==> config.mk <==
export PLATFORM = ihp-sg13g2
export DESIGN_NAME = sync_fifo_flags
export DESIGN_NICKNAME = d
export VERILOG_FILES = /design/src/rtl/sync_fifo_pkg.sv /design/src/rtl/sync_fifo_mem.sv /design/src/rtl/sync_fifo_flags.sv
export SDC_FILE = /design/constraint.sdc
export NUM_CORES = 1
export LEC_CHECK = 0
export ABC_AREA = 1
export ABC_CLOCK_PERIOD_IN_PS = 1700
export BUFFER_PORTS_ARGS = -buffer_cell sg13g2_buf_2
export CORE_AREA = 25 25 169 229
export CTS_BUF_LIST = sg13g2_buf_2
export DETAILED_ROUTE_END_ITERATION = 12
export DIE_AREA = 0 0 194 254
export PLACE_DENSITY = 0.69
export SETUP_SLACK_MARGIN = 0.4
export SYNTH_ARGS = -nofsm -noshare
export SYNTH_HDL_FRONTEND = slang
export SYNTH_HIERARCHICAL = 1
export SYNTH_SLANG_ARGS = --single-unit
==> constraint.sdc <==
create_clock -name clk_i -period 1.7 [get_ports clk_i]
set_input_delay 0.085 -clock clk_i [delete_from_list [all_inputs] [get_ports clk_i]]
set_output_delay 0.085 -clock clk_i [all_outputs]
set_load 0.01 [all_outputs]
==> src/rtl/sync_fifo_pkg.sv <==
`default_nettype none
// ============================================================================
// Module   : sync_fifo_pkg
// Purpose  : Shared defaults and an elaboration-time log2 helper for the
//            sync_fifo_flags FIFO and its storage sub-module.
// Contents : DEF_WIDTH, DEF_DEPTH, DEF_PTR_WIDTH, DEF_AF_LEVEL,
//            DEF_AE_LEVEL, clog2()
// Revision : 1.0 - initial release
// ============================================================================
package sync_fifo_pkg;

  localparam int DEF_WIDTH     = 8;
  localparam int DEF_DEPTH     = 16;
  localparam int DEF_PTR_WIDTH = 4;
  localparam int DEF_AF_LEVEL  = 14;
  localparam int DEF_AE_LEVEL  = 2;

  // Ceiling log2 for parameter checks. The loop stops at bit 30 so the shift
  // never reaches the sign bit of a 32-bit int.
  function automatic int clog2(input int value);
    int result;
    result = 0;
    for (int i = 0; i < 31; i++) begin
      if ((1 << i) < value) begin
        result = i + 1;
      end
    end
    return result;
  endfunction

endpackage : sync_fifo_pkg
`default_nettype wire

==> src/rtl/sync_fifo_mem.sv <==
`default_nettype none
// ============================================================================
// Module   : sync_fifo_mem
// Purpose  : DEPTH x WIDTH storage array with one write port and one read
//            port for the sync_fifo_flags FIFO.
// Macro    : SYNC_FIFO_FWFT_EN - when defined the read port is combinational
//            (first-word-fall-through); otherwise it is a registered read
//            that updates only when rd_en_i is high and resets to zero.
// Ports    : clk_i      - clock, rising edge
//            rst_i      - synchronous active-high reset (read register only)
//            wr_en_i    - write strobe (already qualified by the controller)
//            wr_addr_i  - write address
//            wdata_i    - write data
//            rd_en_i    - read strobe (already qualified by the controller)
//            rd_addr_i  - read address
//            rdata_o    - read data
// Revision : 1.0 - initial release
// ============================================================================
module sync_fifo_mem #(
  parameter int WIDTH     = 8,
  parameter int DEPTH     = 16,
  parameter int PTR_WIDTH = 4
) (
  input  logic                 clk_i,
  input  logic                 rst_i,
  input  logic                 wr_en_i,
  input  logic [PTR_WIDTH-1:0] wr_addr_i,
  input  logic [WIDTH-1:0]     wdata_i,
  input  logic                 rd_en_i,
  input  logic [PTR_WIDTH-1:0] rd_addr_i,
  output logic [WIDTH-1:0]     rdata_o
);

  // Array contents are intentionally not reset.
  logic [WIDTH-1:0] mem_q [DEPTH];

  always_ff @(posedge clk_i) begin
    if (wr_en_i) begin
      mem_q[wr_addr_i] <= wdata_i;
    end
  end

`ifdef SYNC_FIFO_FWFT_EN
  // Head of queue is always presented; the pop only advances the pointer in
  // the controller, so reset and the read strobe have no role here.
  assign rdata_o = mem_q[rd_addr_i];

  logic unused_fwft;
  assign unused_fwft = &{1'b0, rst_i, rd_en_i};
`else
  // Registered read. When the FIFO is full and a write lands on the same
  // address being read, the non-blocking update guarantees the old (oldest)
  // entry is captured rather than the incoming word.
  logic [WIDTH-1:0] rdata_q;

  always_ff @(posedge clk_i) begin
    if (rst_i) begin
      rdata_q <= '0;
    end else if (rd_en_i) begin
      rdata_q <= mem_q[rd_addr_i];
    end
  end

  assign rdata_o = rdata_q;
`endif

endmodule : sync_fifo_mem
`default_nettype wire

==> src/rtl/sync_fifo_flags.sv <==
`default_nettype none
// ============================================================================
// Module   : sync_fifo_flags
// Purpose  : Parametrised single-clock FIFO with explicit occupancy count,
//            registered full/empty and almost-full/almost-empty flags,
//            synchronous flush and one-cycle error pulses on rejected
//            requests.
// Macro    : SYNC_FIFO_FWFT_EN - first-word-fall-through read port
//            (rdata_o valid whenever empty_o is low, rd_en_i pops).
//            Undefined: rdata_o is registered and valid one cycle after an
//            accepted read, holding otherwise.
// Ports    : clk_i          - clock, rising edge
//            rst_i          - synchronous active-high reset
//            flush_i        - synchronous clear of pointers/count/flags
//            wr_en_i        - write request
//            wdata_i        - write data
//            rd_en_i        - read request
//            rdata_o        - read data
//            full_o         - count == DEPTH
//            empty_o        - count == 0
//            almost_full_o  - count >= AF_LEVEL
//            almost_empty_o - count <= AE_LEVEL
//            count_o        - number of stored entries, 0..DEPTH
//            wr_error_o     - one-cycle pulse after a rejected write
//            rd_error_o     - one-cycle pulse after a rejected read
// Revision : 1.0 - initial release
// ============================================================================
module sync_fifo_flags
  import sync_fifo_pkg::*;
#(
  parameter int WIDTH     = DEF_WIDTH,
  parameter int DEPTH     = DEF_DEPTH,
  parameter int PTR_WIDTH = DEF_PTR_WIDTH,
  parameter int AF_LEVEL  = DEF_AF_LEVEL,
  parameter int AE_LEVEL  = DEF_AE_LEVEL
) (
  input  logic               clk_i,
  input  logic               rst_i,
  input  logic               flush_i,
  input  logic               wr_en_i,
  input  logic [WIDTH-1:0]   wdata_i,
  input  logic               rd_en_i,
  output logic [WIDTH-1:0]   rdata_o,
  output logic               full_o,
  output logic               empty_o,
  output logic               almost_full_o,
  output logic               almost_empty_o,
  output logic [PTR_WIDTH:0] count_o,
  output logic               wr_error_o,
  output logic               rd_error_o
);

  // --------------------------------------------------------------------------
  // Elaboration-time parameter checks
  // --------------------------------------------------------------------------
  if (WIDTH < 1) begin : g_bad_width
    $error("sync_fifo_flags: WIDTH must be at least 1");
  end

  if (DEPTH < 2 || DEPTH != (1 << PTR_WIDTH) || PTR_WIDTH != clog2(DEPTH)) begin : g_bad_depth
    $error("sync_fifo_flags: DEPTH must be a power of two >= 2 equal to 2**PTR_WIDTH");
  end

  if (AF_LEVEL < 1 || AF_LEVEL > DEPTH) begin : g_bad_af
    $error("sync_fifo_flags: AF_LEVEL out of range 1..DEPTH");
  end

  if (AE_LEVEL < 0 || AE_LEVEL > DEPTH - 1) begin : g_bad_ae
    $error("sync_fifo_flags: AE_LEVEL out of range 0..DEPTH-1");
  end

  // Thresholds expressed at count width so all compares are same-width.
  localparam logic [PTR_WIDTH:0] DEPTH_CNT = (PTR_WIDTH+1)'(DEPTH);
  localparam logic [PTR_WIDTH:0] AF_CNT    = (PTR_WIDTH+1)'(AF_LEVEL);
  localparam logic [PTR_WIDTH:0] AE_CNT    = (PTR_WIDTH+1)'(AE_LEVEL);

  // --------------------------------------------------------------------------
  // State
  // --------------------------------------------------------------------------
  logic [PTR_WIDTH-1:0] wr_ptr_q, wr_ptr_d;
  logic [PTR_WIDTH-1:0] rd_ptr_q, rd_ptr_d;
  logic [PTR_WIDTH:0]   count_q,  count_d;
  logic                 full_q,   full_d;
  logic                 empty_q,  empty_d;
  logic                 afull_q,  afull_d;
  logic                 aempty_q, aempty_d;
  logic                 wr_err_q, wr_err_d;
  logic                 rd_err_q, rd_err_d;

  logic                 wr_accept;
  logic                 rd_accept;

  // --------------------------------------------------------------------------
  // Request qualification
  // --------------------------------------------------------------------------
  // The read is judged on the registered empty flag only, so a write into an
  // empty FIFO never makes a same-cycle read acceptable. A write into a full
  // FIFO is acceptable only when the read frees a slot in the same cycle.
  // Flush swallows both requests without raising an error.
  always_comb begin
    rd_accept = rd_en_i && !empty_q && !flush_i;
    wr_accept = wr_en_i && (!full_q || rd_accept) && !flush_i;
  end

  // --------------------------------------------------------------------------
  // Next-state: pointers, count, flags, error pulses
  // --------------------------------------------------------------------------
  always_comb begin
    wr_ptr_d = wr_ptr_q;
    rd_ptr_d = rd_ptr_q;
    count_d  = count_q;
    wr_err_d = 1'b0;
    rd_err_d = 1'b0;

    if (flush_i) begin
      wr_ptr_d = '0;
      rd_ptr_d = '0;
      count_d  = '0;
    end else begin
      if (wr_accept) begin
        wr_ptr_d = wr_ptr_q + PTR_WIDTH'(1);
      end
      if (rd_accept) begin
        rd_ptr_d = rd_ptr_q + PTR_WIDTH'(1);
      end

      unique case ({wr_accept, rd_accept})
        2'b10:   count_d = count_q + (PTR_WIDTH+1)'(1);
        2'b01:   count_d = count_q - (PTR_WIDTH+1)'(1);
        default: count_d = count_q;
      endcase

      wr_err_d = wr_en_i && !wr_accept;
      rd_err_d = rd_en_i && !rd_accept;
    end

    // Flags follow the next-state count so they line up with the pointers
    // in the same cycle. A zero count reproduces the reset flag values,
    // which is what makes flush need no special flag handling.
    full_d   = (count_d == DEPTH_CNT);
    empty_d  = (count_d == '0);
    afull_d  = (count_d >= AF_CNT);
    aempty_d = (count_d <= AE_CNT);
  end

  always_ff @(posedge clk_i) begin
    if (rst_i) begin
      wr_ptr_q <= '0;
      rd_ptr_q <= '0;
      count_q  <= '0;
      full_q   <= 1'b0;
      empty_q  <= 1'b1;
      afull_q  <= 1'b0;
      aempty_q <= 1'b1;
      wr_err_q <= 1'b0;
      rd_err_q <= 1'b0;
    end else begin
      wr_ptr_q <= wr_ptr_d;
      rd_ptr_q <= rd_ptr_d;
      count_q  <= count_d;
      full_q   <= full_d;
      empty_q  <= empty_d;
      afull_q  <= afull_d;
      aempty_q <= aempty_d;
      wr_err_q <= wr_err_d;
      rd_err_q <= rd_err_d;
    end
  end

  // --------------------------------------------------------------------------
  // Storage
  // --------------------------------------------------------------------------
  sync_fifo_mem #(
    .WIDTH     (WIDTH),
    .DEPTH     (DEPTH),
    .PTR_WIDTH (PTR_WIDTH)
  ) u_mem (
    .clk_i     (clk_i),
    .rst_i     (rst_i),
    .wr_en_i   (wr_accept),
    .wr_addr_i (wr_ptr_q),
    .wdata_i   (wdata_i),
    .rd_en_i   (rd_accept),
    .rd_addr_i (rd_ptr_q),
    .rdata_o   (rdata_o)
  );

  // --------------------------------------------------------------------------
  // Outputs
  // --------------------------------------------------------------------------
  assign full_o         = full_q;
  assign empty_o        = empty_q;
  assign almost_full_o  = afull_q;
  assign almost_empty_o = aempty_q;
  assign count_o        = count_q;
  assign wr_error_o     = wr_err_q;
  assign rd_error_o     = rd_err_q;

endmodule : sync_fifo_flags
`default_nettype wire
# Yosys cells after proc, flatten, opt, wreduce, memory -nomap -nowiden

Memories as Yosys holds them, arrays and structs flattened. A register that Yosys moved wholly into a read port is not among the register bits.
Index checks and enable logic that the tools add are counted.

Bits of input ports: 13
Output and inout bits: 19
Memory bits (read-only): 0
Word-level logic and storage cells: 37
Register bits: 19
Memories kept: 1
Latch bits: 0
Bits in writable memories: 128

$mul: 0
Equality and inequality tests: 3
Div/mod/pow operators: 0
Bitwise gates (word level): 0
Reduce and logical (&&, ||, !) cells: 14
Add/sub/neg operators: 4
$lt $le $gt $ge: 2
Mux-type cells: 4
Shifts and indexed selects: 0

Memories:

| memory      | depth | bits a word | read ports | clocked after Yosys merged registers in | wr ports | RTL line            | RTL |
|---|---|---|---|---|---|---|---|
| u_mem.mem_q | 16    | 8           | 1          | 1                                       | 1        | sync_fifo_mem.sv:35 | `logic [WIDTH-1:0] mem_q [DEPTH];` |

Operators by type and width:

| operator                                             | count |
|---|---|
| case mux 5 bit (2 select lines)                      | 1 |
| adder 4 x 1 -> 4 bit (second input constant)         | 2 |
| logical AND 1 bit                                    | 6 |
| adder 5 x 1 -> 5 bit (second input constant)         | 1 |
| equality test 5 bit (second input constant)          | 1 |
| >= comparator 5 x 4 -> 1 bit (second input constant) | 1 |
| <= comparator 5 x 2 -> 1 bit (second input constant) | 1 |
| zero test 1 bit                                      | 5 |
| zero test 5 bit                                      | 1 |
| 2-to-1 mux 5 bit                                     | 1 |
| subtractor 5 x 1 -> 5 bit (second input constant)    | 1 |
| equality test 2 x 1 -> 1 bit (second input constant) | 1 |
| equality test 2 bit (second input constant)          | 1 |
| 2-to-1 mux 1 bit                                     | 2 |
| OR reduction 2 bit                                   | 1 |
| logical OR 1 bit                                     | 1 |

# Depth between registers and ports, before layout

Word-level depth: 10
Mapped depth: 16
Mapped depth without buffers: 15

# Hierarchy

Netlist, hierarchy kept.

Modules (own cells, without submodules):

| module          | area each (um^2) | instances | cells an instance | sequential area each (um^2) |
|---|---|---|---|---|
| sync_fifo_mem   | 12484.9          | 1         | 799               | 6662.5 |
| sync_fifo_flags | 1796.2           | 1         | 119               | 930.8 |

# Least setup slack after synthesis

Ideal clock, no wire load.

Path type: flip-flop to flip-flop
From: register empty_q, in the netlist empty_o
To: memory u_mem.mem_q[5][2]
Stages on the path, launching flop included: 10
Path buffers: 2
Data arrival time: 1.092 ns
Path slack: 0.482 ns
Library setup time: 0.126 ns
Data required time: 1.574 ns
Period minus slack after synthesis: 1.218 ns
Path through: dfrbpq_1 nor2_2 nor2b_1 nor3_2 nand3_1 nor2b_1 buf_4 buf_8 nand2_1 o21ai_1

Longest elaborated chain between the ends: 8

RTL lines:

| what                                   | RTL line               | RTL |
|---|---|---|
| start: declaration                     | sync_fifo_flags.sv:84  | `logic empty_q, empty_d;` |
| start signal: assignment               | sync_fifo_flags.sv:162 | `empty_q <= empty_d;` |
| zero test 1 bit                        | sync_fifo_flags.sv:101 | `rd_accept = rd_en_i && !empty_q && !flush_i;` |
| logical AND 1 bit (2 in series)        | sync_fifo_flags.sv:101 |  |
| logical OR 1 bit                       | sync_fifo_flags.sv:102 | `wr_accept = wr_en_i && (!full_q \|\| rd_accept) && !flush_i;` |
| logical AND 1 bit (2 in series)        | sync_fifo_flags.sv:102 |  |
| named net wr_accept                    | sync_fifo_flags.sv:90  | `logic wr_accept;` |
| 2-to-1 mux 1 bit                       | sync_fifo_mem.sv:38    | `if (wr_en_i) begin` |
| 2-to-1 mux 1 bit (implied by the code) | sync_fifo_mem.sv:39    | `mem_q[wr_addr_i] <= wdata_i;` |
| end: declaration                       | sync_fifo_mem.sv:35    |  |

The timed path passes the listed nets, and every way through them passes these cells.

# Worst setup path after layout

From: register empty_q, in the netlist empty_o
To: memory u_mem.mem_q[14][1]

Same word-level chain as after synthesis.

==> results.json <==
{
  "metal3WireLength_um": 11200,
  "ff2ff_setup_slack_ns": 0.40,
  "fp.dieArea_mm2": 0.0493,
  "synth-xor-area-share_pct": 0.305,
  "grt_overflow": 0,
  "syn_to_final_growth_pct": 19.5,
  "htreeDepth": 5,
  "initial_core_util_pct": 49.7,
  "pre_cts_slack_ns": 0.0275,
  "critPathLaunchType": "flip-flop",
  "grt_max_degree": 17,
  "fin_util_pct": 59.3,
  "placed_area_mm2": 0.0155,
  "nWellTaps": 0,
  "critPathArrivalTime_ns": 1.60,
  "clock_sinks": 155,
  "clk_pin_slew_worst_paths_ns": 0.06,
  "setup_viol": 0,
  "placed_cells": 1135,
  "port_buffers": 31,
  "grt_pass1_vias": 6534,
  "power_mw": 6.87,
  "ir_worst_vdd_uv": 7990,
  "firstDrtPassIters": 5,
  "clock_skew_ns": 0.0203,
  "p_leak_nw": 794,
  "muxShareOfSynthArea_pct": 0,
  "crit_start": "empty_o$_SDFF_PP1_",
  "drc": 0,
  "r2r_start": "empty_o$_SDFF_PP1_",
  "power_density_mw_per_mm2": 403,
  "dr_total_vias": 6708,
  "fp.dieW_um": 194,
  "dr_wl_metal4_um": 1000,
  "final_nets": 1252,
  "clockRootBuffer": "buf_2",
  "synthSimpleGateAreaFrac_pct": 27.6,
  "fp.dieH_um": 254,
  "setup_slack_ns": 0.397,
  "synth_seq_cells": 155,
  "drive_above_1_share_pct": 17.5,
  "final_area_mm2": 0.0171,
  "cts_buffers": 49,
  "grt_pass1_wl_um": 42600,
  "synthCells": 918,
  "row_count": 53,
  "drv_fanout": 1,
  "maxSlewViolCount": 0,
  "syn_area_mm2": 0.0143,
  "worst-path-max-fanout": 5,
  "fillers": 1639,
  "clk_latency_ns": 0.43,
  "metal2Wirelength_um": 15400,
  "tritoncts": "built",
  "avgViaCountPerCell": 5.40,
  "hold_viol_final": 0,
  "slew_headroom_pct": 86.5,
  "grt_util_all_layers_pct": 7.46,
  "synth_comb_area_leader": "simple AND/OR/NAND/NOR gates",
  "io_pins": 32,
  "violations": "fanout limit",
  "wl_per_cell_um": 22.2,
  "layout_commonest_cell": "nand2_1",
  "maxCapViolCount": 0,
  "most-common-layout-cells": "nand2_1 (235), tiehi (155), dfrbpq_1 (152)",
  "cp_data_required_time_ns": 2.00,
  "status": "finished with violations",
  "final_cells": 1242,
  "fmax_mhz": 767,
  "yosys_warnings": 4,
  "post-dp-hpwl_um": 20100,
  "endpoint": "u_mem/mem_q[14][1]$_DFFE_PP_",
  "rsz0062_at_grt": "yes",
  "setup_tns_ns": 0,
  "tightest_slew_ns": 0.339,
  "gp_congestion": 0.480,
  "post_synth.cell_area_avg_um2": 15.6,
  "min_period_over_period_pct": 76.6,
  "cp-end-kind": "flip-flop",
  "drt_wl_total_um": 27600,
  "synth_compound_area_share_pct": 10.5,
  "cts_buffer_depth": 3,
  "drt-initial-drc-count": 398,
  "layout_min_cycle_time_ns": 1.30,
  "rr_worst_depth": 11,
  "antenna_found_initial": 0,
  "rr_endpoint": "u_mem/mem_q[14][1]$_DFFE_PP_",
  "antenna_left": 0,
  "crit_type": "flip-flop to flip-flop",
  "coreArea_mm2": 0.0288,
  "n_antenna_cell": 0,
  "yosysSeqAreaShare_pct": 53.2,
  "synth_cell_type_count": 28,
  "whs_ns": 0.125,
  "worstHoldPathType": "input pin to flip-flop"
}
## final cells by class
cell class / count / area, um^2 / share of cell area (%)
Tie cell: 155 / 1120 / 6.59
Clock inverter: 5 / 27.2 / 0.160
Multi-Input combinational cell: 647 / 5600 / 32.8
Inverter: 59 / 356 / 2.08
Sequential cell: 155 / 7600 / 44.5
Clock buffer: 49 / 445 / 2.61
Timing Repair Buffer: 172 / 1910 / 11.2
## Yosys cell counts, drive strengths merged
cell / instances / share of area (%)
xnor2: 3 / 0.30
nor2b: 11 / 0.70
and2: 3 / 0.19
dfrbpq: 155 / 53
nand2: 263 / 14
nand2b: 44 / 2.8
o21ai: 124 / 7.9
a22oi: 1 / 0.076
nand3b: 7 / 0.62
nor3: 13 / 1.0
buf: 55 / 5.8
inv: 59 / 2.5
and3: 1 / 0.089
nand3: 81 / 5.1
nor2: 57 / 3.2
a21oi: 39 / 2.6
tiehi: 2 / 0.10
## state kept, by name (all words and copies together) (netlist names)
| register | flops |
|---|---|
| almost_empty_o | 1 |
| rd_error_o | 1 |
| almost_full_o | 1 |
| rd_ptr_q | 4 |
| full_o | 1 |
| wr_error_o | 1 |
| u_mem/rdata_o | 8 |
| wr_ptr_q | 4 |
| count_o | 5 |
| u_mem/mem_q | 128 |
| empty_o | 1 |
## worst min path at each step
stage                 start                       end  depth (start not counted)
floorplan             rst_i     count_o[3]$_SDFF_PP0_                          1
global placement      rst_i     count_o[3]$_SDFF_PP0_                          2
detailed placement    rst_i     count_o[3]$_SDFF_PP0_                          2
CTS                 wr_en_i  wr_ptr_q[0]$_SDFFE_PP0P_                          7
global route        wr_en_i  wr_ptr_q[0]$_SDFFE_PP0P_                          7
finish              wr_en_i  wr_ptr_q[0]$_SDFFE_PP0P_                          7
## cell families after synthesis
logic type | Yosys count
other | 2
DFF | 155
xor gates and xnor gates | 3
buffers and inverters | 114
AOI/OAI and AO/OA | 164
and+or+nand+nor | 480
## critical path, stage by stage (launching register included)
cell,delay (ns)
dfrbpq_2,0.20
nor2_2,0.09
nor2b_1,0.06
nor3_2,0.10
buf_8,0.11
inv_4,0.03
nor3_2,0.09
buf_2,0.12
nand2_2,0.10
buf_2,0.12
buf_8,0.07
o21ai_1,0.07
## power by group
part           switching, mW  total [mW]  internal [mW]
sequential            0.0317        5.03           5.00
clock                  0.892        1.47          0.577
combinational          0.219       0.370          0.151
total                   1.14        6.87           5.73
## repair_timing
| item | CTS | global route |
|---|---|---|
| setup endpoints to repair | 135 | 122 |
| hold endpoints to repair | 31 | 0 |
| setup buffers | 11 | 28 |
| gates cloned | 0 | 0 |
| pin swaps | 8 | 12 |
| resized for setup | 22 | 85 |
| hold buffers | 14 | 0 |
## routing by layer
layer | up-vias | share of wire (%) | GRT usage, %
Metal5 | - | 0.044 | 0
Metal2 | 2976 | 56 | 19.4
Metal4 | 4 | 3.6 | 0.0887
Metal3 | 157 | 41 | 11.1
Metal1 | 3571 | - | -
Note: power is estimated with default switching activity, not from simulation.
